==> config.mk <==
export PLATFORM = asap7
export DESIGN_NAME = fifo_push_arb
export DESIGN_NICKNAME = d
export VERILOG_FILES = /design/src/rtl/fifo_arb_pkg.sv /design/src/rtl/rr_arbiter.sv /design/src/rtl/fifo_push_arb.sv
export SDC_FILE = /design/constraint.sdc
export NUM_CORES = 1
export LEC_CHECK = 0
export BUFFER_PORTS_ARGS = -buffer_cell BUFx2_ASAP7_75t_R
export CAP_MARGIN = 20
export CORE_UTILIZATION = 40
export CORNER = WC
export DETAILED_ROUTE_END_ITERATION = 8
export PLACE_DENSITY = 0.66
export SLEW_MARGIN = 25
export SYNTH_ARGS = -nofsm -noshare
export SYNTH_HDL_FRONTEND = slang
export SYNTH_SLANG_ARGS = --single-unit
==> constraint.sdc <==
# times in ps, capacitances in fF
create_clock -name clk -period 1114 [get_ports clk]
set_clock_uncertainty 10 [all_clocks]
set_input_delay 0 -clock clk [delete_from_list [all_inputs] [get_ports clk]]
set_output_delay 0 -clock clk [all_outputs]
set_load 5 [all_outputs]
==> src/rtl/fifo_arb_pkg.sv <==
// Shared types and helpers for the fifo push arbiter and its round-robin picker.
package fifo_arb_pkg;

  localparam int STAT_W = 16;

  typedef logic [STAT_W-1:0] stat_t;

  // Index width for n items; a single item still needs one bit.
  function automatic int idx_w(input int n);
    int w;
    w = $clog2(n);
    return (w < 1) ? 1 : w;
  endfunction

endpackage

==> src/rtl/rr_arbiter.sv <==
// Rotating-priority picker: scans from the slot after the last winner and
// remembers the winner as the new rotation point.
module rr_arbiter
  import fifo_arb_pkg::*;
#(
  parameter int NREQ = 4
) (
  input  logic                    clk,
  input  logic                    rst,
  input  logic [NREQ-1:0]         valid,
  input  logic                    enable,
  output logic [NREQ-1:0]         gnt,
  output logic [idx_w(NREQ)-1:0]  idx
);

  localparam int IW = idx_w(NREQ);

  logic [IW-1:0] rr_ptr;
  logic [IW-1:0] pick;
  logic [IW-1:0] scan;
  logic          found;
  int            j;

  always_comb begin
    pick  = '0;
    scan  = '0;
    found = 1'b0;
    j     = 0;
    for (int k = 1; k <= NREQ; k++) begin
      j = int'(rr_ptr) + k;
      if (j >= NREQ) j = j - NREQ;
      scan = IW'(j);
      if (!found && valid[scan]) begin
        found = 1'b1;
        pick  = scan;
      end
    end
  end

  always_comb begin
    gnt = '0;
    if (enable && found && !rst) gnt[pick] = 1'b1;
  end

  assign idx = pick;

  always_ff @(posedge clk or posedge rst) begin
    if (rst) rr_ptr <= IW'(NREQ - 1);
    else if (enable && |valid) rr_ptr <= pick;
  end

endmodule

==> src/rtl/fifo_push_arb.sv <==
// Round-robin sharing of one fifo write port with a single holding output stage.
// Optional per-producer drain and stall counters under FIFO_PUSH_ARB_STATS_EN.
module fifo_push_arb
  import fifo_arb_pkg::*;
#(
  parameter int NREQ = 4,
  parameter int BUSW = 32
) (
  input  logic                      clk,
  input  logic                      rst,
  input  logic [NREQ-1:0]           req_valid,
  input  logic [BUSW-1:0]           req_data [NREQ],
  output logic [NREQ-1:0]           req_ready,
  input  logic                      fifo_full,
  output logic                      fifo_push,
  output logic [BUSW-1:0]           fifo_datain,
  output logic [$clog2(NREQ)-1:0]   gnt_id
`ifdef FIFO_PUSH_ARB_STATS_EN
  ,
  output stat_t                     acc_cnt [NREQ],
  output stat_t                     stall_cnt
`endif
);

  logic                    drain;
  logic                    load_ok;
  logic                    grant;
  logic [$clog2(NREQ)-1:0] arb_idx;

  // The stage may refill in the same cycle its word leaves, sustaining one word per clock.
  assign drain   = fifo_push && !fifo_full;
  assign load_ok = !fifo_push || !fifo_full;
  assign grant   = |req_ready;

  rr_arbiter #(.NREQ(NREQ)) u_arb (
    .clk    (clk),
    .rst    (rst),
    .valid  (req_valid),
    .enable (load_ok),
    .gnt    (req_ready),
    .idx    (arb_idx)
  );

  // Output stage: EMPTY when fifo_push is low, HOLD when high
  always_ff @(posedge clk or posedge rst) begin
    if (rst) begin
      fifo_push   <= 1'b0;
      fifo_datain <= '0;
      gnt_id      <= '0;
    end else if (grant) begin
      fifo_push   <= 1'b1;
      fifo_datain <= req_data[arb_idx];
      gnt_id      <= arb_idx;
    end else if (drain) begin
      fifo_push   <= 1'b0;
    end
  end

`ifdef FIFO_PUSH_ARB_STATS_EN
  function automatic stat_t sat_inc(input stat_t v);
    return (v == '1) ? v : v + 1'b1;
  endfunction

  // Drained words are credited to the producer whose word sat in the stage
  always_ff @(posedge clk or posedge rst) begin
    if (rst) begin
      for (int i = 0; i < NREQ; i++) acc_cnt[i] <= '0;
      stall_cnt <= '0;
    end else begin
      if (drain) acc_cnt[gnt_id] <= sat_inc(acc_cnt[gnt_id]);
      if (fifo_push && fifo_full) stall_cnt <= sat_inc(stall_cnt);
    end
  end
`endif

endmodule

**After elaboration in Yosys (flattened, before gate mapping)**

Cells that the tools add are included.

- Bits in registers: 37
- Input port bits: 135
- Word-level logic and storage cells: 70

- $add $sub $neg: 8
- Magnitude comparators: 11
- Muxes and demuxes: 28
- Bitwise operators: 1
- Reduce and logical (&&, ||, !) cells: 18

Operators by type and width:

| operator | count |
|---|---|
| 32-bit binary-select mux with 2-bit select | 1 |
| 32-bit 2-to-1 mux | 2 |
| 2-bit 2-to-1 mux | 8 |
| 2-bit by 3-bit < comparator with 1-bit output, second input constant | 5 |
| 3-bit >= comparator, second input constant | 4 |
| 1-bit 2-to-1 mux | 11 |
| 1-bit binary-select mux with 2-bit select | 4 |
| 1-bit logical AND | 8 |
| 4-bit OR reduction | 2 |
| 2-bit by 1-bit subtractor with 2-bit output, second input constant | 4 |
| 2-bit by 2-bit adder with 3-bit output, second input constant | 2 |
| 1-bit zero test | 6 |
| 2-bit by 3-bit adder with 4-bit output, second input constant | 1 |
| 4-bit by 3-bit >= comparator with 1-bit output, second input constant | 1 |
| 4-bit 2-to-1 mux | 1 |
| 2-bit by 1-bit adder with 3-bit output, second input constant | 1 |
| 2-bit inverter with 3-bit output | 1 |
| 1-bit demux with 2-bit select | 1 |
| 2-bit by 1-bit >= comparator with 1-bit output, second input constant | 1 |
| 2-bit nonzero test | 1 |
| 1-bit logical OR | 1 |

**Logic depth before layout (Yosys ltp)**

Gate-level depths: netlist of run 1.

- Word-level depth: 22
- Depth in mapped cells: 9
- Gate-level depth less buffers: 5

**Modules after synthesis**

Synthesis of run 1 repeated with hierarchy kept, for this count alone.

- Cell total of the unflattened synthesis: 334
- Area total of the unflattened synthesis: 52.794 µm²

By module, submodules not included:

| module | instances | cells each | area each (µm²) | sequential area each (µm²) |
|---|---|---|---|---|
| fifo_push_arb | 1 | 301 | 49.178 | 13.268 |
| rr_arbiter | 1 | 33 | 3.616 | 0.758 |

**Worst setup path before layout of run 1**

No wires, ideal clock.

- Path kind: register to register
- From: register fifo_push
- To: register fifo_datain[2]
- Setup time: 13.8 ps
- Arrival time: 441.0 ps
- Data required time: 1,090.2 ps
- Slack: 649.2 ps
- Cell stages (with the launch flop): 9
- Clock period less this slack: 464.8 ps
- Path through: DFFASRHQNx1 -> INVx1 -> AO32x1 -> BUFx3 -> NOR2x1 -> BUFx2 -> BUFx2 -> OA211x2 -> OR4x1

- Cells in the longest elaborated chain, start to end: 6

Ends and longest elaborated chain:

| item | line | source |
|---|---|---|
| start, declared | fifo_push_arb.sv:15 | `output logic fifo_push,` |
| start signal, assigned | fifo_push_arb.sv:47 | `fifo_push <= 1'b0;` |
| start signal, assigned | fifo_push_arb.sv:51 | `fifo_push <= 1'b1;` |
| start signal, assigned | fifo_push_arb.sv:55 | `fifo_push <= 1'b0;` |
| 1-bit zero test | fifo_push_arb.sv:32 | `assign load_ok = !fifo_push \|\| !fifo_full;` |
| 1-bit logical OR | fifo_push_arb.sv:32 |  |
| 1-bit logical AND (2 in series) | rr_arbiter.sv:42 | `if (enable && found && !rst) gnt[pick] = 1'b1;` |
| 4-bit 2-to-1 mux | rr_arbiter.sv:42 |  |
| 4-bit OR reduction | fifo_push_arb.sv:33 | `assign grant = \|req_ready;` |
| end signal, assigned | fifo_push_arb.sv:52 | `fifo_datain <= req_data[arb_idx];` |
| end, declared | fifo_push_arb.sv:16 | `output logic [BUSW-1:0] fifo_datain,` |

No other way between the ends.
A chain may end at the register's enable or synchronous reset.

**Worst setup path after layout of run 1**

- From: register u_arb.rr_ptr[1]
- To: output req_ready[1]

- Cells in the longest elaborated chain, start to end: 20
- Elaborated cells on any way between the ends: 46
- Classes of those cells: add/sub (8); order compare (6); mux (23); reduce/logical (9)

Ends and longest elaborated chain:

| item | line | source |
|---|---|---|
| start, declared | rr_arbiter.sv:18 | `logic [IW-1:0] rr_ptr;` |
| start signal, assigned | rr_arbiter.sv:48 | `if (rst) rr_ptr <= IW'(NREQ - 1);` |
| start signal, assigned | rr_arbiter.sv:49 | `else if (enable && \|valid) rr_ptr <= pick;` |
| 2-bit by 1-bit adder with 3-bit output | rr_arbiter.sv:30 | `j = int'(rr_ptr) + k;` |
| 3-bit >= comparator or 2-bit by 1-bit subtractor with 2-bit output (tied branches) | rr_arbiter.sv:31 | `if (j >= NREQ) j = j - NREQ;` |
| 2-bit 2-to-1 mux | rr_arbiter.sv:31 |  |
| 1-bit binary-select mux with 2-bit select | rr_arbiter.sv:33 | `if (!found && valid[scan]) begin` |
| 1-bit 2-to-1 mux (implied by the code) | rr_arbiter.sv:33 |  |
| 1-bit 2-to-1 mux | rr_arbiter.sv:33 |  |
| 1-bit zero test | rr_arbiter.sv:33 |  |
| 1-bit logical AND | rr_arbiter.sv:33 |  |
| [... 4 more ...] | -- |  |
| 1-bit zero test | rr_arbiter.sv:33 |  |
| 1-bit logical AND | rr_arbiter.sv:33 |  |
| 2-bit 2-to-1 mux | rr_arbiter.sv:33 |  |
| 2-bit by 3-bit < comparator with 1-bit output (implied by the code) or 2-bit by 1-bit >= comparator with 1-bit output (tied branches) | rr_arbiter.sv:42 |  |
| 1-bit logical AND (implied by the code) | rr_arbiter.sv:42 |  |
| 1-bit 2-to-1 mux (implied by the code) | rr_arbiter.sv:42 |  |
| 1-bit demux with 2-bit select | rr_arbiter.sv:42 |  |
| 4-bit 2-to-1 mux * | rr_arbiter.sv:42 |  |
| end, declared | fifo_push_arb.sv:13 | `output logic [NREQ-1:0] req_ready,` |

Every way passes the cells marked *; elsewhere a longest branch is shown, timed or not. The select of a mux whose other input is x is not followed.

==> flow_summary.toml, run 1 <==
[status]
outcome = "finished clean"

[cts]
clkTransAtPathRegs_ps = 37
cts_made_buffers = 5
h-tree-depth = 2
cts.path.max_buffers = 2
insertion_delay_ps = 82
cts-root-buf = "BUFx4"
cts_tree = "done"
clock_sinks = 37
cts_resized = 0

[sta]
report.final.hold_viol_count = 0
slew_viol_final = 0
max_clock_freq_mhz = 1200
period_minus_slack_ps = 834
timing.final.crit_share_pct = 74.9
relSlewSlack_pct = 31.9
setup_tns_ps = 0
setup_viol = 0
tightest_slew_ps = 218
rsz0062_at_grt = "no"

[final_layout]
final_cell_mix = "BUFx2, INVx1, AND2x2"
antennaDiodeCount = 0
layout_commonest_cell = "BUFx2"
multi_input_comb_area_um2 = 44.6
drive_gt1_share_pct = 58.1
area_growth_pct = 30.9
regArea_um2 = 14.0
stdcell_area_um2 = 88.6
n_fill_cell = 905
final_nets = 903

[routing]
post-route-drc-count = 0
drt-initial-drc-count = 277
wl_m3_um = 808
ant_nets = 0
drt_pass1_iterations = 6
vias = 6438
wire_per_inst_um = 2.16
wl_m4_um = 214
wl_m2_um = 706
via_per_inst = 7.46
wl_um = 1860

[placed_design]
placedInstanceArea_um2 = 80.8
place_congestion = 0.586
dp_hpwl_um = 1360
port_buffers = 173

[grt]
grt_overflow = 0
grt_pass1_wl_um = 2880
grt_pass1_vias = 5896
grt_usage_pct = 9.74
grt_max_degree = 100

[die]
die_h_um = 15.0
start_util_pct = 41.1
core_um2 = 164
dieArea_um2 = 225
dieWidth_um = 15.0
io_pins = 174
rows = 47

[power_and_ir_drop]
ir_drop_mv = 0.843
p_leak_nw = 926
power_density_nw_per_um2 = 2650

[min_path]
hold_path_class = "in2reg"

[yosys]
syn_inst = 534
avgSynthCellArea_um2 = 0.127
ys_warn_count = 1
yosysUniqueCellTypes = 27
async_flop_share_pct = 100
synth_ff_type = "DFFASRHQNx1"
ys_seq_area_share_pct = 20.7
ys_ff_latch = 37
netlist_area_um2 = 67.7

[critical_path]
rrSetupSlack_ps = 320
path_max_fanout = 35
path_class = "reg2out"
cp.required_ps = 1104
crit_path_end_kind = "primary output"
cp.arrival_ps = 824
critPathLaunchType = "flip-flop"

[run]
drv_cap = 0
power by group:
group          internal (mW)  switching [mW]  total, mW
clock                 0.0129          0.0111     0.0240
sequential            0.0457         0.00903     0.0548
combinational         0.0712          0.0839      0.156
cells by family after synthesis:
logic type             Yosys count  synth area share (%)
AND/OR/NAND/NOR                206                  28.7
buffers and inverters          148                  13.4
AO/OA/AOI/OAI                  142                  37.1
flip-flops                      37                  20.7
other                            1                0.0646
state kept, by name, indices dropped and copies added, names as in the netlist:
signal	count
fifo_push	1
gnt_id	2
fifo_datain	32
u_arb.rr_ptr	2
stage by stage:
| step | setup WS [ps] | util [%] | std cells | total power, mW | hold WS (ps) |
|---|---|---|---|---|---|
| floorplan | 649 | - | 570 | 0.167 | 0.682 |
| global placement | 364 | 48.5 | 774 | 0.189 | 6.35 |
| detailed placement | 351 | 49.1 | 778 | 0.193 | 6.52 |
| CTS | 279 | 52.9 | 857 | 0.230 | 4.55 |
| global route | 241 | 53.8 | 863 | 0.243 | 3.69 |
| finish | 280 | 53.8 | 863 | 0.235 | 5.45 |
Yosys cell counts (2+ instances only):
cell         count  share of area, %
OR4x1           32               4.8
INVx1           73               4.7
AO222x2         32               8.3
NAND2x1          2              0.26
BUFx2           64               6.9
AO21x1           4              0.52
BUFx4f           3              0.52
AO31x2          32                11
AOI221x1        33                10
OA21x2           3              0.45
DFFASRHQNx1     37                21
OA211x2         33               5.7
AND3x1           5              0.65
NOR2x1          36               4.7
BUFx3            4              0.52
BUFx6f           3              0.65
AND4x1          64               9.7
AND2x2          65               8.4
critical path: stages (launching register included):
cell and delay, ps:
DFFASRHQNx1 114, INVx2 86, BUFx2 114, AND3x1 60
BUFx2 93, AO221x2 152, AND3x1 64, BUFx2 46
path summary, 6_finish.rpt:
check	endpoint	cells after the start	startpoint
min in group asynchronous	u_arb.rr_ptr[1]$_DFFE_PP1P_	6	rst
setup / recovery	req_ready[1]	7	u_arb.rr_ptr[1]$_DFFE_PP1P_
hold reg to reg	gnt_id[0]$_DFFE_PP0P_	2	gnt_id[0]$_DFFE_PP0P_
max in group asynchronous	fifo_datain[18]$_DFFE_PP0P_	6	rst
hold / removal	fifo_datain[23]$_DFFE_PP0P_	4	req_data[55]
setup reg to reg	fifo_datain[26]$_DFFE_PP0P_	8	u_arb.rr_ptr[1]$_DFFE_PP1P_
layer usage:
metal | GRT usage [%] | up-vias | share of wire (%)
M2 | 23.5 | 3360 | 38
M1 | - | 2457 | -
M4 | 2.89 | 113 | 11
M7 | 0 | - | 0
M3 | 17.2 | 508 | 43
M6 | 0 | 0 | 0
M5 | 4.42 | 0 | 7.1
timing repair:
action	CTS	global route
hold buffers	71	0
endpoints found under the hold margin	39	0
setup buffers	0	0
layout make-up:
cell class | instances | area share (%)
tie | 37 | 1.83
clock buffer | 8 | 1.12
multi-input combinational | 348 | 50.3
timing repair buffer | 265 | 24.0
tap | 94 | 3.10
inverter | 74 | 3.75
sequential | 37 | 15.8
(Power assumes the default switching activity.)
==> run 2, diff against run 1 <==
--- a/config.mk
+++ b/config.mk
@@ -10,7 +10,7 @@
 export CORE_UTILIZATION = 40
 export CORNER = WC
 export DETAILED_ROUTE_END_ITERATION = 8
-export PLACE_DENSITY = 0.66
+export PLACE_DENSITY = 0.69
 export SLEW_MARGIN = 25
 export SYNTH_ARGS = -nofsm -noshare
 export SYNTH_HDL_FRONTEND = slang
==> constraint.sdc (replaced) <==
# times in ps, capacitances in fF
create_clock -name clk -period 740 [get_ports clk]
set_clock_uncertainty 10 [all_clocks]
set_input_delay 0 -clock clk [delete_from_list [all_inputs] [get_ports clk]]
set_output_delay 0 -clock clk [all_outputs]
set_load 5 [all_outputs]
==> run 2 against run 1 <==
  * Sequential share of layout area about the same
  * Register-to-register slack worse by 190 ps
  * Total power up 48%
  * Worst setup slack worse by 180 ps
  * Cell count up 1.6%
  * Sequential power up 49%
  * Combinational power up 49%
  * Via count up 3.4%
  * Critical path depth up 1
  * Die area unchanged
  * Clock power up 36%
  * Largest power group unchanged
==> flow_summary.toml, run 2 (synthesized netlist as in run 1, its figures left out) <==
[critical_path]
timing.rr.end = "fifo_datain[3]$_DFFE_PP0P_"
crit_path_end_kind = "primary output"
startpoint = "u_arb.rr_ptr[1]$_DFFE_PP1P_"
critPathLaunchType = "flip-flop"
cp.required_ps = 730
cp.arrival_ps = 627
rrSetupSlack_ps = 126
path_class = "reg2out"
r2r-start = "u_arb.rr_ptr[1]$_DFFE_PP1P_"
path_max_fanout = 29
rr_worst_depth = 7
crit_end = "req_ready[3]"

[die]
die_h_um = 15.0
io_pins = 174
core_um2 = 164
dieWidth_um = 15.0
dieArea_um2 = 225
rows = 47
start_util_pct = 41.1

[routing]
wl_m2_um = 738
drt-initial-drc-count = 311
drt_pass1_iterations = 5
wl_m4_um = 227
via_per_inst = 7.59
vias = 6659
wl_um = 1990
post-route-drc-count = 0
wire_per_inst_um = 2.27
wl_m3_um = 866
ant_nets = 0

[final_layout]
n_fill_cell = 907
final_nets = 917
area_growth_pct = 30.8
largest_reg_flops = 32
final_cell_mix = "BUFx2, INVx1, AND2x2"
max_flop_register = "fifo_datain"
layout_commonest_cell = "BUFx2"
largestRegisters = "fifo_datain (32), gnt_id (2), u_arb.rr_ptr (2)"
antennaDiodeCount = 0
stdcell_area_um2 = 88.5
drive_gt1_share_pct = 58.9

[grt]
grt_usage_pct = 10.4
grt_max_degree = 68
grt_pass1_wl_um = 3080
grt_pass1_vias = 6071
grt_overflow = 0

[cts]
insertion_delay_ps = 84
cts-root-buf = "BUFx4"
cts.path.max_buffers = 2
postCtsSetupBuffers = 0
cts_made_buffers = 5
h-tree-depth = 2
clkTransAtPathRegs_ps = 40
clock_sinks = 37
cts_tree = "done"

[sta]
setup_viol = 0
period_minus_slack_ps = 637
setup_ws_ps = 103
relSlewSlack_pct = 28.1
tightest_slew_ps = 230
slew_viol_final = 0
max_clock_freq_mhz = 1570
report.final.hold_viol_count = 0
rsz0062_at_grt = "no"
setup_tns_ps = 0
timing.final.crit_share_pct = 86.0

[power_and_ir_drop]
power_density_nw_per_um2 = 3910
ir_drop_mv = 1.35
p_leak_nw = 909
power.total_mw = 0.346

[placed_design]
placedInstanceArea_um2 = 80.9
dpl_worst_slack_ps = 162
dp_hpwl_um = 1380
port_buffers = 173
place_congestion = 0.574

[run]
drv_cap = 0

[status]
outcome = "finished clean"

[min_path]
hold_path_class = "in2reg"
min-delay-start = "req_data[53]"
worst_hold_path.num_cells = 4
-- run 2: cell types whose count changed in the layout (fill, tap and decap cells not counted) --
| cell | before | now |
|---|---|---|
| BUFx10 | 4 | 3 |
| BUFx12 | 1 | 0 |
| BUFx12f | 5 | 2 |
| BUFx16f | 2 | 0 |
| BUFx2 | 251 | 267 |
| BUFx3 | 4 | 2 |
| BUFx4 | 5 | 6 |
| BUFx6f | 0 | 4 |
| INVx2 | 2 | 3 |
| INVx3 | 2 | 3 |
-- run 2: worst min-delay path by stage --
stage | slack (ps) | to
floorplan | 0.7 | fifo_push$_DFFE_PP0P_
global route | 0.06 | fifo_datain[21]$_DFFE_PP0P_
CTS | 1 | fifo_datain[29]$_DFFE_PP0P_
finish | 2 | fifo_datain[21]$_DFFE_PP0P_
global placement | -4 | u_arb.rr_ptr[0]$_DFFE_PP1P_
detailed placement | -3 | u_arb.rr_ptr[0]$_DFFE_PP1P_
-- run 2: metal layers --
layer  global-route usage, %  up-vias  part of all wire [%]
M1                         -     2485                     -
M2                      25.3     3503                    37
M3                      17.9      550                    44
M4                      2.96      119                    11
M5                      4.96        2                   7.8
M6                         0        0                     0
M7                         0        -                     0
-- run 2: power breakdown --
group          switching (mW)  internal (mW)
clock network          0.0177         0.0149
logic                   0.128          0.103
registers              0.0131         0.0687
total                   0.159          0.187
-- run 2: cell type report --
class | count | area [um^2] | share of cell area, %
clock buffers | 6 | 0.714 | 0.807
tie cells | 37 | 1.62 | 1.83
inverters | 74 | 3.31 | 3.74
multi-input cells | 348 | 44.6 | 50.4
clock inverters | 2 | 0.146 | 0.165
repair buffers | 279 | 21.4 | 24.2
flip-flops and latches | 37 | 14.0 | 15.8
well taps | 94 | 2.74 | 3.10
-- run 2: worst max-delay path, cell delays in order (launching register included) --
cell         delay, ps
DFFASRHQNx1        109
INVx2               74
OA211x2             96
AOI211x1            24
BUFx3               50
BUFx12f             44
BUFx12f             39
AND3x1              41
BUFx2               44
-- run 2: stage by stage --
| stage | std cells | hold slack (ps) | util [%] |
|---|---|---|---|
| floorplan | 570 | 0.682 | - |
| global placement | 779 | -4.11 | 48.8 |
| detailed placement | 782 | -2.52 | 49.2 |
| CTS | 873 | 1.09 | 53.4 |
| global route | 877 | 0.0629 | 53.8 |
| finish | 877 | 2.30 | 53.8 |
-- run 2: what timing repair did --
item	CTS	global route
gates resized for setup	0	0
endpoints found under the hold margin	72	2
hold buffers	83	2
endpoints found under the setup margin	0	0
==> run 3, diff against run 2 <==
--- a/config.mk
+++ b/config.mk
@@ -5,12 +5,13 @@
 export SDC_FILE = /design/constraint.sdc
 export NUM_CORES = 1
 export LEC_CHECK = 0
+export ABC_AREA = 1
 export BUFFER_PORTS_ARGS = -buffer_cell BUFx2_ASAP7_75t_R
 export CAP_MARGIN = 20
 export CORE_UTILIZATION = 40
 export CORNER = WC
 export DETAILED_ROUTE_END_ITERATION = 8
-export PLACE_DENSITY = 0.69
+export PLACE_DENSITY = 0.71
 export SLEW_MARGIN = 25
 export SYNTH_ARGS = -nofsm -noshare
 export SYNTH_HDL_FRONTEND = slang
==> run 3 against run 2 <==
  * Synthesized cell count shrank 6.0%
  * First-iteration DRC count is 80% lower
  * Via count shrank 15%
  * Die area is 16% lower
  * Routed wire length shrank 22%
  * Clock-buffer cell count is 2 higher
  * Cell count up 13%
==> flow_summary.toml, run 3 <==
[final_layout]
final_nets = 1035
n_fill_cell = 701
area_growth_pct = 53.9
largestRegisters = "fifo_datain (32), gnt_id (2), u_arb.rr_ptr (2)"
antennaDiodeCount = 0
max_flop_register = "fifo_datain"
layout_commonest_cell = "BUFx2"
drive_gt1_share_pct = 52.7
final_cell_mix = "BUFx2, OAI21x1, INVx1"
final_util_pct = 62.9
largest_reg_flops = 32

[cts]
cts-root-buf = "BUFx4"
clock_sinks = 37
cts_made_buffers = 5
insertion_delay_ps = 82
cts_tree = "done"
h-tree-depth = 2
clkTransAtPathRegs_ps = 36
cts.path.max_buffers = 2

[critical_path]
cp.arrival_ps = 663
crit_chain = "BUFx2 > NAND2x2 > OAI21x1 > NOR2x2 > AND4x1 > INVx1 > NAND2x2 > BUFx5 > AND3x1 > BUFx2"
critPathLaunchType = "flip-flop"
timing.rr.end = "fifo_datain[22]$_DFFE_PP0P_"
crit_family = "simple AND/OR/NAND/NOR gates"
rr_worst_depth = 14
slowest_delay_ps = 99
cp_num_buf_inv = 4
rrSetupSlack_ps = 85
slowest_stage = "DFFASRHQNx1"
path_class = "reg2out"
crit_path_end_kind = "primary output"
path_max_fanout = 17
crit_end = "req_ready[3]"
crit_cells = 10
r2r-start = "u_arb.rr_ptr[0]$_DFFE_PP1P_"
cp.required_ps = 730
startpoint = "u_arb.rr_ptr[0]$_DFFE_PP1P_"

[sta]
slew_viol_final = 0
relSlewSlack_pct = 34.7
report.final.hold_viol_count = 0
max_clock_freq_mhz = 1480
setup_viol = 0
setup_tns_ps = 0
tightest_slew_ps = 209
timing.final.crit_share_pct = 91.0
period_minus_slack_ps = 673
rsz0062_at_grt = "no"

[grt]
grt_usage_pct = 9.74
grt_pass1_wl_um = 2460
grt_pass1_vias = 5527
grt_overflow = 0
grt_max_degree = 42

[routing]
vias = 5672
top_layer = "M5"
wl_m3_um = 767
via_per_inst = 5.75
wl_um = 1550
post-route-drc-count = 0
ant_nets = 0
wl_m2_um = 541
wl_m4_um = 131
wire_per_inst_um = 1.57
drt-initial-drc-count = 61
drt_pass1_iterations = 2

[yosys]
async_flop_share_pct = 100
yosysUniqueCellTypes = 25
avgSynthCellArea_um2 = 0.111
syn_inst = 502
synth_ff_type = "DFFASRHQNx1"
ys_ff_latch = 37
netlist_area_um2 = 55.6
synth_top_area_share_pct = 28.5
ys_warn_count = 1
synth_common_cells = "OAI21x1, INVx1, AND2x2, NOR2x1"
ys_seq_area_share_pct = 25.2
yosysMostFrequentCell = "OAI21x1"
synth_top_cell_by_area = "OAI21x1"
yosys-top-cells-area = "OAI21x1, DFFASRHQNx1, AND2x2"

[die]
start_util_pct = 40.9
dieWidth_um = 13.8
rows = 43
io_pins = 174
core_um2 = 136
die_h_um = 13.8
dieArea_um2 = 190

[min_path]
hold_path_class = "in2reg"

[status]
outcome = "finished clean"

[placed_design]
place_congestion = 0.554
port_buffers = 173
dp_hpwl_um = 1050

[run]
drv_cap = 0
run 3: changes by cell type after synthesis, sizes merged, moves of 32 or more:
cell / change
AND4: -63
AO222: -32
OAI21: +136
AO31: -32
OA211: -33
AOI221: -33
OR4: -32
AO21: +33
INV: +41
BUF: -42
run 3: area by class of cell:
type,instances,area [um^2],share of cell area (%)
tie cells,37,1.62,1.89
inverters,115,5.15,6.02
clock buffers,8,0.991,1.16
repair buffers,387,28.5,33.4
flip-flops and latches,37,14.0,16.4
well taps,86,2.51,2.93
multi-input cells,317,32.7,38.2
run 3: timing repair:
action,in CTS,in global routing
endpoints found under the setup margin,0,13
resized for setup,0,0
setup buffers,0,2
endpoints found under the hold margin,54,20
hold buffers,159,40
run 3: cell families (layout without fill, tap and decap cells):
kind of cell,after synthesis,count (layout),share of synthesized area [%]
AOI/OAI and AO/OA,176,176,35.0
buffers and inverters,147,510,15.9
and+or+nand+nor,139,139,23.1
DFF,37,37,25.2
xor gates and xnor gates,2,2,0.603
other,1,37,0.0787
run 3: worst min-delay path: stages:
cell     delay [ps]
BUFx2            23
AND2x2           29
NOR2x1           14
BUFx2            25
OAI21x1          11
BUFx2            26
run 3: worst min path at each step:
stage	to	start	slack (ps)	cells after the start
after floorplan	fifo_push$_DFFE_PP0P_	fifo_full	0.7	1
after global placement	fifo_push$_DFFE_PP0P_	fifo_full	32	2
after detailed placement	fifo_push$_DFFE_PP0P_	fifo_full	32	2
after CTS	fifo_datain[19]$_DFFE_PP0P_	req_data[83]	-10	6
after global routing	fifo_datain[25]$_DFFE_PP0P_	req_data[25]	8	6
final	fifo_datain[25]$_DFFE_PP0P_	req_data[25]	11	6
run 3: routing by layer:
layer	GRT usage, %	up-vias
M1	-	2301
M2	20.5	2915
M3	20.0	347
M4	2.71	109
M5	4.32	0
M6	0	0
M7	0	-
run 3: per-stage QoR:
| stage | worst slack (ps) | cell area, um^2 | hold slack (ps) | std cells |
|---|---|---|---|---|
| floorplan | 189 | 57.2 | 0.706 | 538 |
| global placement | 95.1 | 69.9 | 31.7 | 778 |
| detailed placement | 82.3 | 69.9 | 31.7 | 778 |
| CTS | 5.55 | 82.4 | -9.87 | 945 |
| global route | 38.7 | 85.5 | 8.11 | 987 |
| finish | 66.5 | 85.5 | 10.7 | 987 |
Power of run 3 is left out: the tool's default activity adds up to more than one toggle a clock period on the data nets, which glitch-free logic cannot reach.
